The PDK used here is ASAP7 with modified .lib files: the timing, capacitance and power values were changed, while the .lef, .gds and wire RC files are unchanged. All results below are for the modified .lib, and differ from what the original PDK gives.

==> config.mk <==
export PLATFORM = asap7
export DESIGN_NAME = mem_arbiter
export DESIGN_NICKNAME = d
export VERILOG_FILES = /design/src/rtl/mem_arbiter.sv
export SDC_FILE = /design/constraint.sdc
export NUM_CORES = 1
export LEC_CHECK = 0
export ABC_CLOCK_PERIOD_IN_PS = 745
export BUFFER_PORTS_ARGS = -buffer_cell BUFx2_ASAP7_75t_R
export CAP_MARGIN = 20
export CORE_MARGIN = 2
export CORE_UTILIZATION = 50
export CORNER = WC
export DETAILED_ROUTE_END_ITERATION = 12
export GPL_TIMING_DRIVEN = 0
export PLACE_DENSITY = 0.82
export SYNTH_ARGS = -nofsm -noshare
export SYNTH_HDL_FRONTEND = slang
export SYNTH_SLANG_ARGS = --single-unit
export WC_NLDM_LIB_FILES = /design/modified/asap7sc7p5t_AO_RVT_SS_nldm_211120.lib /design/modified/asap7sc7p5t_INVBUF_RVT_SS_nldm_220122.lib /design/modified/asap7sc7p5t_OA_RVT_SS_nldm_211120.lib /design/modified/asap7sc7p5t_SIMPLE_RVT_SS_nldm_211120.lib /design/modified/asap7sc7p5t_SEQ_RVT_SS_nldm_220123.lib
==> constraint.sdc <==
# times in ps, capacitances in fF
create_clock -name clk -period 745 [get_ports clk]
set_input_delay 186.25 -clock clk [delete_from_list [all_inputs] [get_ports clk]]
set_output_delay 186.25 -clock clk [all_outputs]
set_load 1 [all_outputs]
==> src/rtl/mem_arbiter.sv <==
// Three-port arbiter (instruction fetch, load, store) in front of one
// single-port memory. Fixed priority st > ld > if, with a starvation guard
// for the fetch port and a bounded wait on the memory acknowledge.
`ifndef WORD_WIDTH
`define WORD_WIDTH 32
`endif

module mem_arbiter #(
  parameter int W       = `WORD_WIDTH,
  parameter int TIMEOUT = 16
) (
  input  logic         clk,
  input  logic         rst,
  input  logic         if_req,
  input  logic [W-1:0] if_addr,
  input  logic         ld_req,
  input  logic [W-1:0] ld_addr,
  input  logic         st_req,
  input  logic [W-1:0] st_addr,
  input  logic [W-1:0] st_data,
  output logic         if_done,
  output logic         ld_done,
  output logic         st_done,
  output logic [W-1:0] rdata,
  output logic         err,
  output logic         mem_req,
  output logic         mem_we,
  output logic [W-1:0] mem_addr,
  output logic [W-1:0] mem_wdata,
  input  logic [W-1:0] mem_rdata,
  input  logic         mem_ack
);

  typedef enum logic [1:0] {IDLE, BUSY, DONE} state_t;
  typedef enum logic [1:0] {OWN_IF, OWN_LD, OWN_ST} owner_t;

  localparam logic [7:0] TMO_LAST   = 8'(TIMEOUT - 1);
  localparam logic [2:0] STARVE_MAX = 3'd4;

  state_t       state, state_d;
  owner_t       owner, sel;
  logic         grant, finish, abort;
  logic [7:0]   tmo_cnt;
  logic [2:0]   starve_cnt;
  logic         starve_hit;

  assign starve_hit = (starve_cnt == STARVE_MAX);

  // State register; reset also abandons any access in flight.
  always_ff @(posedge clk or posedge rst) begin
    if (rst) state <= IDLE;
    else     state <= state_d;
  end

  // Next-state decode: grant selection in IDLE, ack/timeout resolution in BUSY.
  always_comb begin
    state_d = state;
    grant   = 1'b0;
    finish  = 1'b0;
    abort   = 1'b0;
    sel     = OWN_IF;
    case (state)
      IDLE: begin
        if (st_req || ld_req || if_req) begin
          grant   = 1'b1;
          state_d = BUSY;
          if (if_req && starve_hit) sel = OWN_IF;
          else if (st_req)          sel = OWN_ST;
          else if (ld_req)          sel = OWN_LD;
          else                      sel = OWN_IF;
        end
      end
      BUSY: begin
        // An ack on the last allowed cycle still counts as success.
        if (mem_ack) begin
          finish  = 1'b1;
          state_d = DONE;
        end else if (tmo_cnt == TMO_LAST) begin
          abort   = 1'b1;
          state_d = DONE;
        end
      end
      DONE:    state_d = IDLE;
      default: state_d = IDLE;
    endcase
  end

  // Memory-side request fields: latched on grant, held for the whole access.
  always_ff @(posedge clk or posedge rst) begin
    if (rst) begin
      owner     <= OWN_IF;
      mem_req   <= 1'b0;
      mem_we    <= 1'b0;
      mem_addr  <= '0;
      mem_wdata <= '0;
    end else begin
      mem_req <= (state_d == BUSY);
      if (grant) begin
        owner     <= sel;
        mem_we    <= (sel == OWN_ST);
        mem_addr  <= (sel == OWN_ST) ? st_addr :
                     (sel == OWN_LD) ? ld_addr : if_addr;
        mem_wdata <= (sel == OWN_ST) ? st_data : '0;
      end
    end
  end

  // Completion pulses and read data; stores leave rdata untouched.
  always_ff @(posedge clk or posedge rst) begin
    if (rst) begin
      if_done <= 1'b0;
      ld_done <= 1'b0;
      st_done <= 1'b0;
      err     <= 1'b0;
      rdata   <= '0;
    end else begin
      if_done <= (finish || abort) && (owner == OWN_IF);
      ld_done <= (finish || abort) && (owner == OWN_LD);
      st_done <= (finish || abort) && (owner == OWN_ST);
      err     <= abort;
      if (owner != OWN_ST) begin
        if (finish)     rdata <= mem_rdata;
        else if (abort) rdata <= '0;
      end
    end
  end

  // Timeout counter: cleared on grant, counts BUSY cycles without ack.
  always_ff @(posedge clk or posedge rst) begin
    if (rst)                         tmo_cnt <= '0;
    else if (grant)                  tmo_cnt <= '0;
    else if (abort)                  tmo_cnt <= tmo_cnt + 8'd1;
    else if (state == BUSY && !mem_ack) tmo_cnt <= tmo_cnt + 8'd1;
  end

  // Starvation counter: consecutive data grants taken while fetch was waiting.
  always_ff @(posedge clk or posedge rst) begin
    if (rst) starve_cnt <= '0;
    else if (grant) begin
      if (sel == OWN_IF)            starve_cnt <= '0;
      else if (!if_req)             starve_cnt <= '0;
      else if (!starve_hit)         starve_cnt <= starve_cnt + 3'd1;
    end
  end

endmodule

==> asap7_excerpts/config.mk <==
# Excerpt of asap7/config.mk
# The design's config.mk overrides what is set with ?=.
export DONT_USE_CELLS          = *x1p*_ASAP7* *xp*_ASAP7*
export DONT_USE_CELLS          += SDF* ICG*
export MIN_ROUTING_LAYER       ?= M2
export MIN_CLK_ROUTING_LAYER   ?= M4
export MAX_ROUTING_LAYER       ?= M7
==> asap7_excerpts/tech.lef <==
# Excerpt of asap7/lef/asap7_tech_1x_201209.lef
LAYER M1
  TYPE ROUTING ;
  DIRECTION VERTICAL ;
  PITCH 0.036 ;
  WIDTH 0.018 ;
END M1
LAYER M2
  TYPE ROUTING ;
  DIRECTION HORIZONTAL ;
  WIDTH 0.018 ;
  PITCH 0.045 0.036 ;
END M2
LAYER M3
  TYPE ROUTING ;
  DIRECTION VERTICAL ;
  PITCH 0.036 ;
  WIDTH 0.018 ;
END M3
LAYER M4
  TYPE ROUTING ;
  DIRECTION HORIZONTAL ;
  PITCH 0.048 ;
  WIDTH 0.024 ;
END M4
LAYER M5
  TYPE ROUTING ;
  DIRECTION VERTICAL ;
  PITCH 0.048 ;
  WIDTH 0.024 ;
END M5
LAYER M6
  TYPE ROUTING ;
  DIRECTION HORIZONTAL ;
  PITCH 0.064 ;
  WIDTH 0.032 ;
END M6
LAYER M7
  TYPE ROUTING ;
  DIRECTION VERTICAL ;
  PITCH 0.064 ;
  WIDTH 0.032 ;
  TYPE ROUTING ;
  DIRECTION VERTICAL ;
END M7
# Excerpt of asap7/lef/asap7sc7p5t_28_R_1x_220121a.lef
SITE asap7sc7p5t
  CLASS CORE ;
  SIZE 0.054 BY 0.270 ;
END asap7sc7p5t
==> asap7_excerpts/setRC.tcl <==
# Excerpt of asap7/setRC.tcl
# kohm/um and fF/um, for estimates until the routed wires are extracted.
set_layer_rc -layer M2 -resistance 4.62311E-02 -capacitance 1.84542E-01
set_layer_rc -layer M3 -resistance 3.63251E-02 -capacitance 1.53955E-01
set_layer_rc -layer M4 -resistance 2.03083E-02 -capacitance 1.89434E-01
set_layer_rc -layer M5 -resistance 1.93005E-02 -capacitance 1.71593E-01
set_layer_rc -layer M6 -resistance 1.18619E-02 -capacitance 1.76146E-01
set_layer_rc -layer M7 -resistance 1.25311E-02 -capacitance 1.47030E-01
set_wire_rc -signal -resistance 3.23151E-02 -capacitance 1.73323E-01
set_wire_rc -clock -resistance 5.13971E-02 -capacitance 1.44549E-01
==> asap7_excerpts/modified/cells.lib <==
/* modified .lib (not the original values) */
/* An excerpt, not the whole library; the values are the modified ones that the flow read. Cells:
   for some kinds of gate, the type with the most instances after synthesis of the first run. Some
   cells of the worst setup path after synthesis of the first run are included. Some of that path's
   arcs have their delay table, with only the index points near the path's slews and loads. Further
   tables are examples, with their first few index points only. Units and nominal conditions, the
   same in each file, are given once. Everything else is left out. */
/* /design/modified/asap7sc7p5t_AO_RVT_SS_nldm_211120.lib (modified) */
library (asap7sc7p5t_AO_RVT_SS_nldm_211120) {
  delay_model : table_lookup;
  capacitive_load_unit (1,ff);
  leakage_power_unit : "1pW";
  time_unit : "1ps";
  voltage_unit : "1V";
  nom_voltage : 0.63;
  lu_table_template (delay_template_7x7_x1) {
    variable_1 : input_net_transition;
    variable_2 : total_output_net_capacitance;
  }
  power_lut_template (power_template_7x7_x1) {
    variable_1 : input_transition_time;
    variable_2 : total_output_net_capacitance;
  }
  cell (AO32x1_ASAP7_75t_R) {
    area : 0.11664;
    leakage_power () {
      value : 1073.78;
    }
    pin (Y) {
      direction : output;
      function : "(A1 * A2 * A3) + (B1 * B2)";
      max_capacitance : 46.08;
      timing () {
        related_pin : "A1";
        timing_sense : positive_unate;
        timing_type : combinational;
        cell_rise (delay_template_7x7_x1) {
          index_1 ("5, 10, 20");
          index_2 ("0.72, 1.44");
          values ( \
            "30.8031, 36.4014", \
            "32.0989, 37.7117", \
            "35.0124, 40.6138" \
          );
        }
      }
      internal_power () {
        related_pin : "B2";
        when : "(!A1 * !A2 * !A3 * B1)";
        rise_power (power_template_7x7_x1) {
          index_1 ("5, 10, 20");
          index_2 ("0.72, 1.44, 2.88");
          values ( \
            "0.0963714, 0.0993451, 0.102291", \
            "0.0947287, 0.0978262, 0.100796", \
            "0.0924956, 0.0952595, 0.0982447" \
          );
        }
      }
    }
    pin (A1) {
      direction : input;
      capacitance : 0.518346;
    }
    pin (A2) {
      direction : input;
      capacitance : 0.424968;
    }
    pin (A3) {
      direction : input;
      capacitance : 0.478581;
    }
    pin (B1) {
      direction : input;
      capacitance : 0.461085;
    }
    pin (B2) {
      direction : input;
      capacitance : 0.414134;
    }
  }
}
/* /design/modified/asap7sc7p5t_INVBUF_RVT_SS_nldm_220122.lib (modified) */
library (asap7sc7p5t_INVBUF_RVT_SS_nldm_211120) {
  lu_table_template (delay_template_7x7_x1) {
    variable_1 : input_net_transition;
    variable_2 : total_output_net_capacitance;
  }
  cell (BUFx2_ASAP7_75t_R) {
    area : 0.0729;
    leakage_power () {
      value : 980.668;
    }
    pin (Y) {
      direction : output;
      function : "A";
      max_capacitance : 92.16;
    }
    pin (A) {
      direction : input;
      capacitance : 0.643255;
    }
  }
  cell (BUFx3_ASAP7_75t_R) {
    area : 0.08748;
    pin (Y) {
      direction : output;
      function : "A";
      max_capacitance : 92.16;
      timing () {
        related_pin : "A";
        timing_sense : positive_unate;
        timing_type : combinational;
        cell_fall (delay_template_7x7_x1) {
          index_1 ("40, 80");
          index_2 ("2.88, 5.76");
          values ( \
            "58.1808, 66.3533", \
            "73.9017, 82.4321" \
          );
        }
      }
    }
    pin (A) {
      direction : input;
      capacitance : 0.746388;
    }
  }
  cell (INVx1_ASAP7_75t_R) {
    area : 0.04374;
    leakage_power () {
      value : 388.937;
    }
    pin (Y) {
      direction : output;
      function : "!A";
      max_capacitance : 46.08;
      timing () {
        related_pin : "A";
        timing_sense : negative_unate;
        timing_type : combinational;
        cell_rise (delay_template_7x7_x1) {
          index_1 ("5, 10, 20");
          index_2 ("0.72, 1.44, 2.88");
          values ( \
            "9.63795, 14.1846, 23.1623", \
            "11.3543, 15.9323, 24.9204", \
            "14.7537, 19.4279, 28.4361" \
          );
        }
      }
    }
    pin (A) {
      direction : input;
      capacitance : 0.572978;
    }
  }
}
/* /design/modified/asap7sc7p5t_OA_RVT_SS_nldm_211120.lib (modified) */
library (asap7sc7p5t_OA_RVT_SS_nldm_211120) {
  lu_table_template (delay_template_7x7_x1) {
    variable_1 : input_net_transition;
    variable_2 : total_output_net_capacitance;
  }
  power_lut_template (power_template_7x7_x1) {
    variable_1 : input_transition_time;
    variable_2 : total_output_net_capacitance;
  }
  cell (OA31x2_ASAP7_75t_R) {
    area : 0.2187;
    leakage_power () {
      value : 2138.06;
    }
    pin (Y) {
      direction : output;
      function : "(A1 * B1) + (A2 * B1) + (A3 * B1)";
      max_capacitance : 92.16;
      internal_power () {
        related_pin : "B1";
        when : "(!A1 * !A2 * A3)";
        rise_power (power_template_7x7_x1) {
          index_1 ("5, 10");
          index_2 ("1.44, 2.88");
          values ( \
            "0.173656, 0.179837", \
            "0.172111, 0.177824" \
          );
        }
      }
    }
    pin (A1) {
      direction : input;
      capacitance : 0.853996;
    }
    pin (A2) {
      direction : input;
      capacitance : 0.858425;
    }
    pin (A3) {
      direction : input;
      capacitance : 1.04425;
    }
    pin (B1) {
      direction : input;
      capacitance : 0.484804;
    }
  }
  cell (OAI21x1_ASAP7_75t_R) {
    area : 0.11664;
    pin (Y) {
      direction : output;
      function : "(!A1 * !A2) + (!B)";
      max_capacitance : 46.08;
      timing () {
        related_pin : "A1";
        timing_sense : negative_unate;
        timing_type : combinational;
        cell_rise (delay_template_7x7_x1) {
          index_1 ("20, 40, 80");
          index_2 ("0.72, 1.44, 2.88");
          values ( \
            "26.7813, 33.1733, 45.9034", \
            "34.1016, 41.6884, 54.2813", \
            "43.6429, 53.4658, 70.4747" \
          );
        }
      }
    }
    pin (A1) {
      direction : input;
      capacitance : 1.06937;
    }
    pin (A2) {
      direction : input;
      capacitance : 0.909342;
    }
    pin (B) {
      direction : input;
      capacitance : 1.21426;
    }
  }
}
/* /design/modified/asap7sc7p5t_SIMPLE_RVT_SS_nldm_211120.lib (modified) */
library (asap7sc7p5t_SIMPLE_RVT_SS_nldm_211120) {
  lu_table_template (delay_template_7x7_x1) {
    variable_1 : input_net_transition;
    variable_2 : total_output_net_capacitance;
  }
  cell (AND2x2_ASAP7_75t_R) {
    area : 0.08748;
    leakage_power () {
      value : 1377.66;
    }
    pin (Y) {
      direction : output;
      function : "(A * B)";
      max_capacitance : 92.16;
    }
    pin (A) {
      direction : input;
      capacitance : 0.443021;
    }
    pin (B) {
      direction : input;
      capacitance : 0.485484;
    }
  }
  cell (AND3x2_ASAP7_75t_R) {
    area : 0.10206;
    pin (Y) {
      direction : output;
      function : "(A * B * C)";
      max_capacitance : 92.16;
      timing () {
        related_pin : "C";
        timing_sense : positive_unate;
        timing_type : combinational;
        cell_rise (delay_template_7x7_x1) {
          index_1 ("20, 40, 80");
          index_2 ("1.44, 2.88");
          values ( \
            "71.6294, 82.2626", \
            "77.8424, 88.2363", \
            "88.7651, 99.5261" \
          );
        }
      }
    }
    pin (A) {
      direction : input;
      capacitance : 0.542587;
    }
    pin (B) {
      direction : input;
      capacitance : 0.504387;
    }
    pin (C) {
      direction : input;
      capacitance : 0.5368;
    }
  }
  cell (NAND2x1_ASAP7_75t_R) {
    area : 0.08748;
    leakage_power () {
      value : 581.343;
    }
    pin (Y) {
      direction : output;
      function : "(!A) + (!B)";
      max_capacitance : 46.08;
      timing () {
        related_pin : "A";
        timing_sense : negative_unate;
        timing_type : combinational;
        cell_rise (delay_template_7x7_x1) {
          index_1 ("5, 10, 20");
          index_2 ("0.72, 1.44");
          values ( \
            "18.4174, 24.2573", \
            "20.4404, 26.3304", \
            "24.7931, 30.6474" \
          );
        }
      }
    }
    pin (A) {
      direction : input;
      capacitance : 1.19312;
    }
    pin (B) {
      direction : input;
      capacitance : 1.19253;
    }
  }
  cell (NOR2x1_ASAP7_75t_R) {
    area : 0.08748;
    leakage_power () {
      value : 689.79;
    }
    pin (Y) {
      direction : output;
      function : "(!A * !B)";
      max_capacitance : 46.08;
      timing () {
        related_pin : "A";
        timing_sense : negative_unate;
        timing_type : combinational;
        cell_rise (delay_template_7x7_x1) {
          index_1 ("5, 10, 20");
          index_2 ("0.72, 1.44, 2.88");
          values ( \
            "19.3831, 25.8468, 38.633", \
            "21.6518, 28.1633, 41.0021", \
            "25.5791, 32.1393, 45.0562" \
          );
        }
      }
    }
    pin (A) {
      direction : input;
      capacitance : 1.22227;
    }
    pin (B) {
      direction : input;
      capacitance : 1.24235;
    }
  }
  cell (OR2x2_ASAP7_75t_R) {
    area : 0.08748;
    leakage_power () {
      value : 1068.67;
    }
    pin (Y) {
      direction : output;
      function : "(A) + (B)";
      max_capacitance : 92.16;
    }
    pin (A) {
      direction : input;
      capacitance : 0.449382;
    }
    pin (B) {
      direction : input;
      capacitance : 0.46248;
    }
  }
  cell (OR4x1_ASAP7_75t_R) {
    area : 0.10206;
    pin (Y) {
      direction : output;
      function : "(A) + (B) + (C) + (D)";
      max_capacitance : 46.08;
      timing () {
        related_pin : "A";
        timing_sense : positive_unate;
        timing_type : combinational;
        cell_fall (delay_template_7x7_x1) {
          index_1 ("80, 160");
          index_2 ("0.72, 1.44");
          values ( \
            "111.657, 122.361", \
            "135.143, 146.013" \
          );
        }
      }
    }
    pin (A) {
      direction : input;
      capacitance : 0.526289;
    }
    pin (B) {
      direction : input;
      capacitance : 0.484386;
    }
    pin (C) {
      direction : input;
      capacitance : 0.48056;
    }
    pin (D) {
      direction : input;
      capacitance : 0.498699;
    }
  }
  cell (TIEHIx1_ASAP7_75t_R) {
    area : 0.04374;
    leakage_power () {
      value : 0.970527;
    }
    pin (H) {
      direction : output;
      function : "1";
    }
  }
  cell (XOR2x2_ASAP7_75t_R) {
    area : 0.16038;
    leakage_power () {
      value : 2962.38;
    }
    pin (Y) {
      direction : output;
      function : "(A * !B) + (!A * B)";
      max_capacitance : 92.16;
      timing () {
        related_pin : "A";
        timing_sense : positive_unate;
        timing_type : combinational;
        when : "!B";
        cell_rise (delay_template_7x7_x1) {
          index_1 ("5, 10");
          index_2 ("1.44, 2.88, 5.76");
          values ( \
            "30.1288, 35.6977, 45.2928", \
            "31.4573, 37.0143, 46.6026" \
          );
        }
      }
    }
    pin (A) {
      direction : input;
      capacitance : 0.821837;
    }
    pin (B) {
      direction : input;
      capacitance : 0.874121;
    }
  }
}
/* /design/modified/asap7sc7p5t_SEQ_RVT_SS_nldm_220123.lib (modified) */
library (asap7sc7p5t_SEQ_RVT_SS_nldm_220123) {
  lu_table_template (delay_template_7x7) {
    variable_1 : input_net_transition;
    variable_2 : total_output_net_capacitance;
  }
  power_lut_template (passive_power_template_7x1) {
    variable_1 : input_transition_time;
  }
  cell (DFFASRHQNx1_ASAP7_75t_R) {
    area : 0.37908;
    leakage_power () {
      value : 3523.86;
    }
    pin (QN) {
      direction : output;
      function : "IQN";
      max_capacitance : 46.08;
      timing () {
        related_pin : "CLK";
        timing_sense : non_unate;
        timing_type : rising_edge;
        cell_fall (delay_template_7x7) {
          index_1 ("5, 10");
          index_2 ("2.88, 5.76");
          values ( \
            "129.868, 155.555", \
            "132.188, 157.858" \
          );
        }
      }
    }
    pin (CLK) {
      direction : input;
      capacitance : 0.429642;
      internal_power () {
        when : "(!D * !RESETN * !SETN * !QN)";
        rise_power (passive_power_template_7x1) {
          index_1 ("5, 10");
          values ( \
            "0.210145, 0.208589" \
          );
        }
      }
    }
    pin (D) {
      direction : input;
      capacitance : 0.522533;
    }
    pin (RESETN) {
      direction : input;
      capacitance : 0.696985;
    }
    pin (SETN) {
      direction : input;
      capacitance : 1.01615;
    }
    ff (IQN,IQNN) {
      clear : "!SETN";
      clocked_on : "CLK";
      next_state : "!D";
      preset : "!RESETN";
    }
  }
}
Results with the modified .lib:
The excerpt's cells in the synthesized netlist of the first run

Instances and area:

| library cell                  | count | area (µm²) |
|---|---|---|
| DFFASRHQNx1                   | 115   | 43.594 |
| INVx1                         | 112   | 4.899 |
| AO32x1                        | 65    | 7.582 |
| BUFx2                         | 38    | 2.770 |
| OR2x2                         | 34    | 2.974 |
| OA31x2                        | 33    | 7.217 |
| AND2x2                        | 9     | 0.787 |
| NAND2x1                       | 7     | 0.612 |
| OAI21x1                       | 6     | 0.700 |
| BUFx3                         | 5     | 0.437 |
| NOR2x1                        | 4     | 0.350 |
| XOR2x2                        | 2     | 0.321 |
| OR4x1                         | 2     | 0.204 |
| AND3x2                        | 1     | 0.102 |
| TIEHIx1                       | 1     | 0.044 |
| types not in the excerpt (12) | 94    | 10.396 |
| total                         | 528   | 82.989 |

Cell delays on the worst setup path before layout of the first run

OpenSTA, ideal clock, no wires.

Path type: flip-flop to flip-flop
Clock arrival at the launching flip-flop: 0.0 ps

Arc by arc:

| library cell | pins    | transitions | input slew (ps) | load capacitance (fF) | cell delay (ps) |
|---|---|---|---|---|---|
| DFFASRHQNx1  | CLK->QN | rise->fall  | 0.0             | 3.79                  | 135.7 |
| OR4x1        | A->Y    | fall->fall  | 85.8            | 0.95                  | 116.7 |
| OR5x1        | E->Y    | fall->fall  | 43.7            | 0.75                  | 128.7 |
| BUFx3        | A->Y    | fall->fall  | 44.5            | 4.29                  | 64.0 |
| OAI21x1      | A1->Y   | fall->rise  | 32.3            | 0.54                  | 29.5 |
| AND3x2       | C->Y    | rise->rise  | 35.7            | 0.52                  | 69.9 |

Arrival: 544.3 ps
Data required time: 697.5 ps
Slack: 153.1 ps

Results with the modified .lib:
==> results of run 1 <==
-- logic make-up after synthesis --
logic type             share of synthesized area (%)
AO/OA/AOI/OAI                                   29.1
AND/OR/NAND/NOR                                 8.15
flip-flops                                      52.5
other                                         0.0527
XOR/XNOR                                       0.387
buffers and inverters                           9.77
-- registers in the layout, summed over array words and instances (netlist names) --
signal,flops
mem_we,1
starve_cnt,3
state,2
mem_addr,32
tmo_cnt,8
if_done,1
mem_wdata,32
err,1
st_done,1
ld_done,1
owner,1
rdata,32
-- metrics by stage --
step	total power, mW	hold WS, ps	util, %
after floorplan	0.508	116	-
after global placement	0.641	114	67.8
after detailed placement	0.646	114	68.5
after CTS	0.823	5.28	71.5
after global routing	0.850	0.410	71.8
final	0.819	11.8	71.8
-- cell usage after synthesis (4+ instances only) --
cell | number | area share, %
AND2x2 | 9 | 0.95
AND3x1 | 9 | 0.95
AO21x1 | 35 | 3.7
AO22x1 | 32 | 5.1
AO32x1 | 65 | 9.1
BUFx2 | 38 | 3.3
BUFx3 | 5 | 0.53
DFFASRHQNx1 | 115 | 53
INVx1 | 112 | 5.9
NAND2x1 | 7 | 0.74
NOR2x1 | 4 | 0.42
OA211x2 | 5 | 0.70
OA31x2 | 33 | 8.7
OAI21x1 | 6 | 0.84
OR2x2 | 34 | 3.6
-- final timing paths --
check / end / slack (ps) / depth (start not counted)
worst max-delay path: mem_req / 76 / 3
worst min-delay path: rdata[20]$_DFFE_PP0P_ / 12 / 2
worst max register to register: tmo_cnt[7]$_DFFE_PP0P_ / 121 / 5
worst min register to register: mem_wdata[13]$_DFFE_PP0P_ / 114 / 2
max in group asynchronous: mem_wdata[2]$_DFFE_PP0P_ / 413 / 6
min in group asynchronous: rdata[10]$_DFFE_PP0P_ / 34 / 3
-- power groups by stage --
stage                     clock (mW)  sequential, mW  combinational, mW
after floorplan                    0           0.248              0.260
after global placement             0           0.251              0.390
after detailed placement           0           0.251              0.395
after CTS                      0.179           0.247              0.397
after global routing           0.185           0.250              0.416
final                          0.177           0.246              0.396
-- per-layer routing --
metal,vias to the layer above,track usage [%]
M1,2561,-
M2,3585,20.1
M3,651,16.0
M4,172,6.93
M5,2,6.29
M6,0,0
M7,-,0
-- area by class of cell --
class | instances | area, µm² | area share [%]
Sequential cell | 115 | 43.6 | 37.4
Multi-Input combinational cell | 257 | 31.2 | 26.8
Timing Repair Buffer | 279 | 21.2 | 18.2
Tie cell | 115 | 5.03 | 4.31
Inverter | 112 | 4.94 | 4.24
Clock buffer | 21 | 3.81 | 3.26
Buffer | 43 | 3.21 | 2.75
Tap cell | 94 | 2.74 | 2.35
Clock inverter | 11 | 0.904 | 0.775
==> results_dict.tcl, run 1 <==
set metrics [dict create \
    io_pins 268 \
    path_class "register to primary output" \
    min_from "mem_rdata[20]" \
    place_ws_ps 11.5 \
    seqPwrFrac_pct 30.1 \
    timing.critical_path.arrival_ps 483 \
    grt_pass1_wl_um 3500 \
    wl_m3_um 924 \
    cts.sink_count 115 \
    rsz0062_at_grt "false" \
    synthFlopType "DFFASRHQNx1" \
    clock_skew_ps 12.7 \
    clk_pin_slew_ps 34 \
    crit_required_ps 559 \
    crit_fanout 9 \
    vdd_drop_max_mv 2.38 \
    nNetsFinal 1106 \
    p_clk_share_pct 21.6 \
    critPathBufInv 3 \
    dp.cells 1006 \
    crit_chain "BUFx3, INVx1, BUFx2" \
    place_area_um2 111 \
    crit_path_start "state[0]$_DFF_PP0_" \
    hold_violations 0 \
    die_w_um 16.9 \
    ys_seq_elements 115 \
    cts_resized 0 \
    stdcell_count 1047 \
    route.m4.wl_um 429 \
    ant_nets 0 \
    syn2layout_area_growth_pct 40.6 \
    switching_power_mw 0.268 \
    avgViaCountPerCell 6.66 \
    slew_viol_final 0 \
    fin_setup_tns_ps 0 \
    dp_hpwl_um 1910 \
    status "finished clean" \
    max_freq_mhz 1490 \
    start_util_pct 51.1 \
    n_fill_cell 802 \
    die_area_um2 285 \
    clock_latency_ps 204 \
    synth_area_per_cell_um2 0.157 \
    syn_inst 528 \
    max_slew_margin_pct 52.0 \
    io_buffers 267 \
    cts_root_buf "BUFx4" \
    p_int_mw 0.550 \
    crit_path_max_incr_delay_ps 114 \
    design_area_um2 117 \
    final_cell_mix "BUFx2 (314), DFFASRHQNx1 (115), TIEHIx1 (115)" \
    setup_slack_ps 75.9 \
    cts_tree "done" \
    layout_commonest_cell "BUFx2" \
    ys_warn_count 1 \
    gp_congestion 0.583 \
    first_pass_iters 4 \
    worst_path_max_delay_cell "DFFASRHQNx1" \
    async_flop_share_pct 100 \
    worst_pin_slew_ps 154 \
    wl_per_cell_um 2.26 \
    synth_area_um2 83.0 \
    worst_r2r_startpoint "tmo_cnt[0]$_DFFE_PP0P_" \
    clk_path_buf_depth 2 \
    num_rows 47 \
    drv_cap 0 \
    power_density_mw_per_mm2 7020 \
    htreeDepth 4 \
    cts-buffers-inserted 17 \
    setup_violations 0 \
    ys_types 27 \
    pwr-share-comb_pct 48.3 \
    cts_setup_buffers 0 \
    core-area_um2 162 \
    routedLengthm2_um 749 \
    path_delay_family "buffers and inverters" \
    first_iter_violations 181 \
    cp-end-kind "primary output" \
    layout-drive-gt1-share_pct 46.5 \
    p_leak_nw 693 \
    grt_use_total_pct 9.81 \
    num_vias 6971 \
    drc 0 \
    start_kind "register" \
    p_sw_share_pct 32.8 \
    die_h_um 16.9 \
    final.period_utilization_pct 89.8 \
    hold_class "primary input to register" \
    postCtsHoldBufs 1 \
    timing.final.crit_period_ps 669 \
    grt_max_degree 42 \
    routed_wl_um 2360 \
    antenna_cells 0 \
    grt_pass1_vias 6499 \
    seq_area_frac_synth_pct 52.5 \
    overflow 0 \
]
Power figures use the tool's default switching activity.
==> run 2, diff against run 1 <==
--- a/config.mk
+++ b/config.mk
@@ -14,6 +14,7 @@
 export DETAILED_ROUTE_END_ITERATION = 12
 export GPL_TIMING_DRIVEN = 0
 export PLACE_DENSITY = 0.82
+export RECOVER_POWER = 25
 export SYNTH_ARGS = -nofsm -noshare
 export SYNTH_HDL_FRONTEND = slang
 export SYNTH_SLANG_ARGS = --single-unit
Results with the modified .lib:
==> results_dict.tcl, run 2 (synthesized netlist as in run 1, its figures left out) <==
set metrics [dict create \
    grt_pass1_vias 6499 \
    start_kind "register" \
    dp_hpwl_um 1910 \
    timing.critical_path.arrival_ps 483 \
    first_iter_violations 182 \
    clock_latency_ps 204 \
    crit_fanout 9 \
    overflow 0 \
    status "finished with violations" \
    layout_commonest_cell "BUFx2" \
    crit_required_ps 559 \
    grt_use_total_pct 9.81 \
    setup_slack_ps 76.1 \
    final_cell_mix "BUFx2 (315), DFFASRHQNx1 (115), TIEHIx1 (115)" \
    regArea_um2 43.6 \
    pwr-share-comb_pct 48.3 \
    num_rows 47 \
    worst_pin_slew_ps 323 \
    num_vias 6996 \
    htreeDepth 4 \
    top_regs "mem_addr: 32 flops, mem_wdata: 32 flops, rdata: 32 flops" \
    setup_violations 0 \
    hold_violations 0 \
    layout-drive-gt1-share_pct 46.4 \
    wl_m3_um 930 \
    worst_path_max_delay_cell "DFFASRHQNx1" \
    clk_pin_slew_ps 34 \
    switching_power_mw 0.269 \
    hold_class "primary input to register" \
    crit_chain "BUFx3, INVx1, BUFx2" \
    drv_cap 0 \
    wl_per_cell_um 2.26 \
    io_buffers 267 \
    nNetsFinal 1106 \
    clk_path_buf_depth 2 \
    path_delay_family "buffers and inverters" \
    max_slew_margin_pct -0.907 \
    regToRegSetupSlack_ps 121 \
    die_w_um 16.9 \
    hold_ws_ps 11.9 \
    antenna_cells 0 \
    cp-end-kind "primary output" \
    path_class "register to primary output" \
    power_mw 0.819 \
    place_ws_ps 11.5 \
    clock_skew_ps 12.8 \
    ant_nets 0 \
    vdd_drop_max_mv 2.39 \
    route.m4.wl_um 422 \
    n_fill_cell 809 \
    power_density_mw_per_mm2 7050 \
    grt_max_degree 42 \
    routed_wl_um 2370 \
    core-area_um2 162 \
    start_util_pct 51.1 \
    first_pass_iters 5 \
    p_int_mw 0.549 \
    design_area_um2 116 \
    place_area_um2 111 \
    grt_pass1_wl_um 3500 \
    crit_path_max_incr_delay_ps 114 \
    cts.sink_count 115 \
    critPathBufInv 3 \
    slew_viol_final 32 \
    multi_input_area_um2 31.2 \
    timing.final.crit_period_ps 669 \
    max_freq_mhz 1490 \
    syn2layout_area_growth_pct 39.8 \
    cts_tree "done" \
    gp_congestion 0.583 \
    routedLengthm2_um 755 \
    rsz0062_at_grt "false" \
    failed_checks "max-slew violations" \
    drc 0 \
    cts_resized 0 \
    p_clk_share_pct 21.6 \
    seqPwrFrac_pct 30.1 \
    io_pins 268 \
    p_sw_share_pct 32.8 \
    cts-buffers-inserted 17 \
    final.period_utilization_pct 89.8 \
    die_area_um2 285 \
    avgViaCountPerCell 6.68 \
    die_h_um 16.9 \
    cts_root_buf "BUFx4" \
    cts_setup_buffers 0 \
    p_leak_nw 685 \
]
-- run 2: cell types whose count changed in the layout (fill, tap and decap cells not counted) --
| cell | previous run | this run |
|---|---|---|
| BUFx16f | 2 | 1 |
| BUFx2 | 314 | 315 |
| BUFx24 | 1 | 0 |
| BUFx3 | 6 | 7 |
| INVx1 | 112 | 113 |
| INVx4 | 4 | 3 |
-- run 2: cell type report --
class | instances | share of cell area (%)
repair buffers | 279 | 17.8
clock buffers | 21 | 3.28
tie cells | 115 | 4.34
multi-input cells | 257 | 26.9
well taps | 94 | 2.36
clock inverters | 11 | 0.779
inverters | 112 | 4.22
plain buffers | 43 | 2.76
flip-flops and latches | 115 | 37.6
-- run 2: stage by stage --
step | instances | TNS (ps) | utilization [%]
after floorplan | 642 | 0 | -
after global placement | 1003 | -17131 | 67.8
after detailed placement | 1006 | 0 | 68.5
after CTS | 1039 | 0 | 71.5
after global routing | 1047 | 0 | 71.4
final | 1047 | 0 | 71.4
-- run 2: power groups by stage --
stage | Clock, mW | Sequential (mW) | Combinational (mW)
after global routing | 0.185 | 0.250 | 0.414
after CTS | 0.179 | 0.247 | 0.397
after global placement | 0 | 0.251 | 0.390
after floorplan | 0 | 0.248 | 0.260
after detailed placement | 0 | 0.251 | 0.395
final | 0.177 | 0.247 | 0.395
-- run 2: metal layers --
layer	track usage, %	vias to the layer above
M4	6.93	174
M5	6.29	2
M1	-	2561
M7	0	-
M6	0	0
M2	20.1	3619
M3	16.0	640
-- run 2: final timing paths --
check                                          startpoint                        end  depth (start not counted)
worst min-delay path                        mem_rdata[20]      rdata[20]$_DFFE_PP0P_                          2
worst max register to register     tmo_cnt[0]$_DFFE_PP0P_     tmo_cnt[7]$_DFFE_PP0P_                          5
worst max-delay path                   state[0]$_DFF_PP0_                    mem_req                          3
worst min register to register  mem_wdata[13]$_DFFE_PP0P_  mem_wdata[13]$_DFFE_PP0P_                          2
min in group asynchronous                             rst      rdata[10]$_DFFE_PP0P_                          3
max in group asynchronous                             rst   mem_wdata[0]$_DFFE_PP0P_                          6
-- run 2: worst reg2reg max path: cells and delay by family, from the launching register on --
kind            cells  stage delay [ps]
simple gates        3              325
compound gates      1               32
buf+inv             1               66
flops               1              157
-- run 2: repair_timing --
| action | 4_1_cts | 5_1_grt |
|---|---|---|
| endpoints found under the hold margin | 13 | 8 |
| setup endpoints to repair | 0 | 0 |
| hold buffers | 1 | 8 |
==> run 3, diff against run 2 <==
==> constraint.sdc (replaced) <==
# times in ps, capacitances in fF
create_clock -name clk -period 745 [get_ports clk]
set_input_delay 0 -clock clk [delete_from_list [all_inputs] [get_ports clk]]
set_output_delay 0 -clock clk [all_outputs]
set_load 1 [all_outputs]
Results with the modified .lib:
==> results_dict.tcl, run 3 (synthesized netlist as in run 1, its figures left out) <==
set metrics [dict create \
    die_area_um2 285 \
    layout_commonest_cell "BUFx2" \
    crit_fanout 10 \
    wl_per_cell_um 2.77 \
    avgViaCountPerCell 7.16 \
    io_pins 268 \
    power_density_mw_per_mm2 6710 \
    vdd_drop_max_mv 2.54 \
    start_kind "register" \
    htreeDepth 4 \
    ant_nets 0 \
    design_area_um2 149 \
    dp_hpwl_um 1910 \
    core-area_um2 162 \
    final.period_utilization_pct 97.1 \
    hold_class "primary input to register" \
    n_fill_cell 404 \
    path_class "register to register" \
    max_slew_margin_pct -11.7 \
    io_buffers 267 \
    cts_root_buf "BUFx4" \
    clock_skew_ps 16.6 \
    grt_pass1_wl_um 4310 \
    num_vias 10735 \
    drc 0 \
    routed_wl_um 4160 \
    timing.critical_path.arrival_ps 891 \
    setup_violations 0 \
    grt_pass1_vias 7795 \
    overflow 0 \
    grt_max_degree 42 \
    failed_checks "negative hold slack, max-slew violations" \
    layout-drive-gt1-share_pct 63.7 \
    r2r.worst_path.cells 7 \
    status "finished with violations" \
    drv_cap 0 \
    start_util_pct 51.1 \
    gp_congestion 0.583 \
    clk_pin_slew_ps 39 \
    first_pass_iters 8 \
    cts_tree "done" \
    first_iter_violations 343 \
    cp-end-kind "register" \
    top_regs "mem_addr: 32 flops, mem_wdata: 32 flops, rdata: 32 flops" \
    antenna_cells 0 \
    power_mw 1.00 \
    dp.cells 1006 \
    cts.sink_count 115 \
    max_freq_mhz 1380 \
    clock_latency_ps 212 \
    cts-buffers-inserted 17 \
    nNetsFinal 1559 \
    rsz0062_at_grt "false" \
    syn2layout_area_growth_pct 79.7 \
    setup_slack_ps 21.8 \
    crit_required_ps 913 \
    final_cell_mix "BUFx2 (768), DFFASRHQNx1 (115), TIEHIx1 (115)" \
    grt_use_total_pct 12.1 \
    hold_depth 3 \
    p_leak_nw 921 \
    slew_viol_final 32 \
    place_ws_ps 135 \
    hold_ws_ps -119 \
    cts_resized 0 \
    die_w_um 16.9 \
    die_h_um 16.9 \
    worst_pin_slew_ps 357 \
    fin_setup_tns_ps 0 \
    place_area_um2 111 \
    hold_violations 33 \
    clk_path_buf_depth 2 \
    timing.final.crit_period_ps 723 \
    num_rows 47 \
    stdcell_count 1500 \
]
[run 3: cell count changes in the layout (fill, tap and decap cells not counted), sizes merged]
cell	previous run	this run
BUF	343	796
[run 3: cell type report]
class	instances	area, µm²	area share [%]
buffer	43	3.21	2.15
clock buffer	21	3.81	2.55
clock inverter	11	0.904	0.606
inverter	112	4.94	3.32
multi-input combinational	257	31.2	21.0
sequential	115	43.6	29.2
tap	94	2.74	1.84
tie	115	5.03	3.37
timing repair buffer	732	53.6	36.0
[run 3: metrics by stage]
step / util [%] / hold slack (ps)
floorplan: - / 6.12
global placement: 67.8 / 43.1
detailed placement: 68.5 / 23.9
CTS: 80.9 / -152
global route: 91.8 / -128
finish: 91.8 / -119
[run 3: final timing paths]
kind	from	end	slack (ps)
min in group asynchronous	rst	rdata[10]$_DFFE_PP0P_	20
max	state[1]$_DFF_PP0_	mem_wdata[30]$_DFFE_PP0P_	22
max reg2reg	state[1]$_DFF_PP0_	mem_wdata[30]$_DFFE_PP0P_	22
min reg2reg	mem_addr[13]$_DFFE_PP0P_	mem_addr[13]$_DFFE_PP0P_	118
min	ld_addr[6]	mem_addr[6]$_DFFE_PP0P_	-119
max in group asynchronous	rst	mem_wdata[2]$_DFFE_PP0P_	98
[run 3: power breakdown]
| group | switching [mW] | internal (mW) |
|---|---|---|
| logic | 0.252 | 0.309 |
| registers | 0.0306 | 0.223 |
| clock network | 0.0709 | 0.113 |
| total | 0.353 | 0.645 |
[run 3: layer usage]
| layer | GRT usage, % | wire length, µm |
|---|---|---|
| M6 | 0 | 1 |
| M2 | 23.3 | 1020 |
| M5 | 6.45 | 335 |
| M7 | 0 | 6 |
| M4 | 6.36 | 734 |
| M3 | 23.8 | 2070 |
[run 3: what timing repair did]
| item | 4_1_cts | 5_1_grt |
|---|---|---|
| endpoints found under the setup margin | 0 | 0 |
| hold endpoints to repair | 188 | 114 |
| hold buffers | 210 | 252 |
| setup buffers | 0 | 0 |
[run 3: critical path: stages (launching register included)]
cell,delay [ps]
DFFASRHQNx1,178
AND2x2,115
OAI21x1,51
BUFx3,95
BUFx2,97
AO32x1,57
BUFx2,45
BUFx2,41
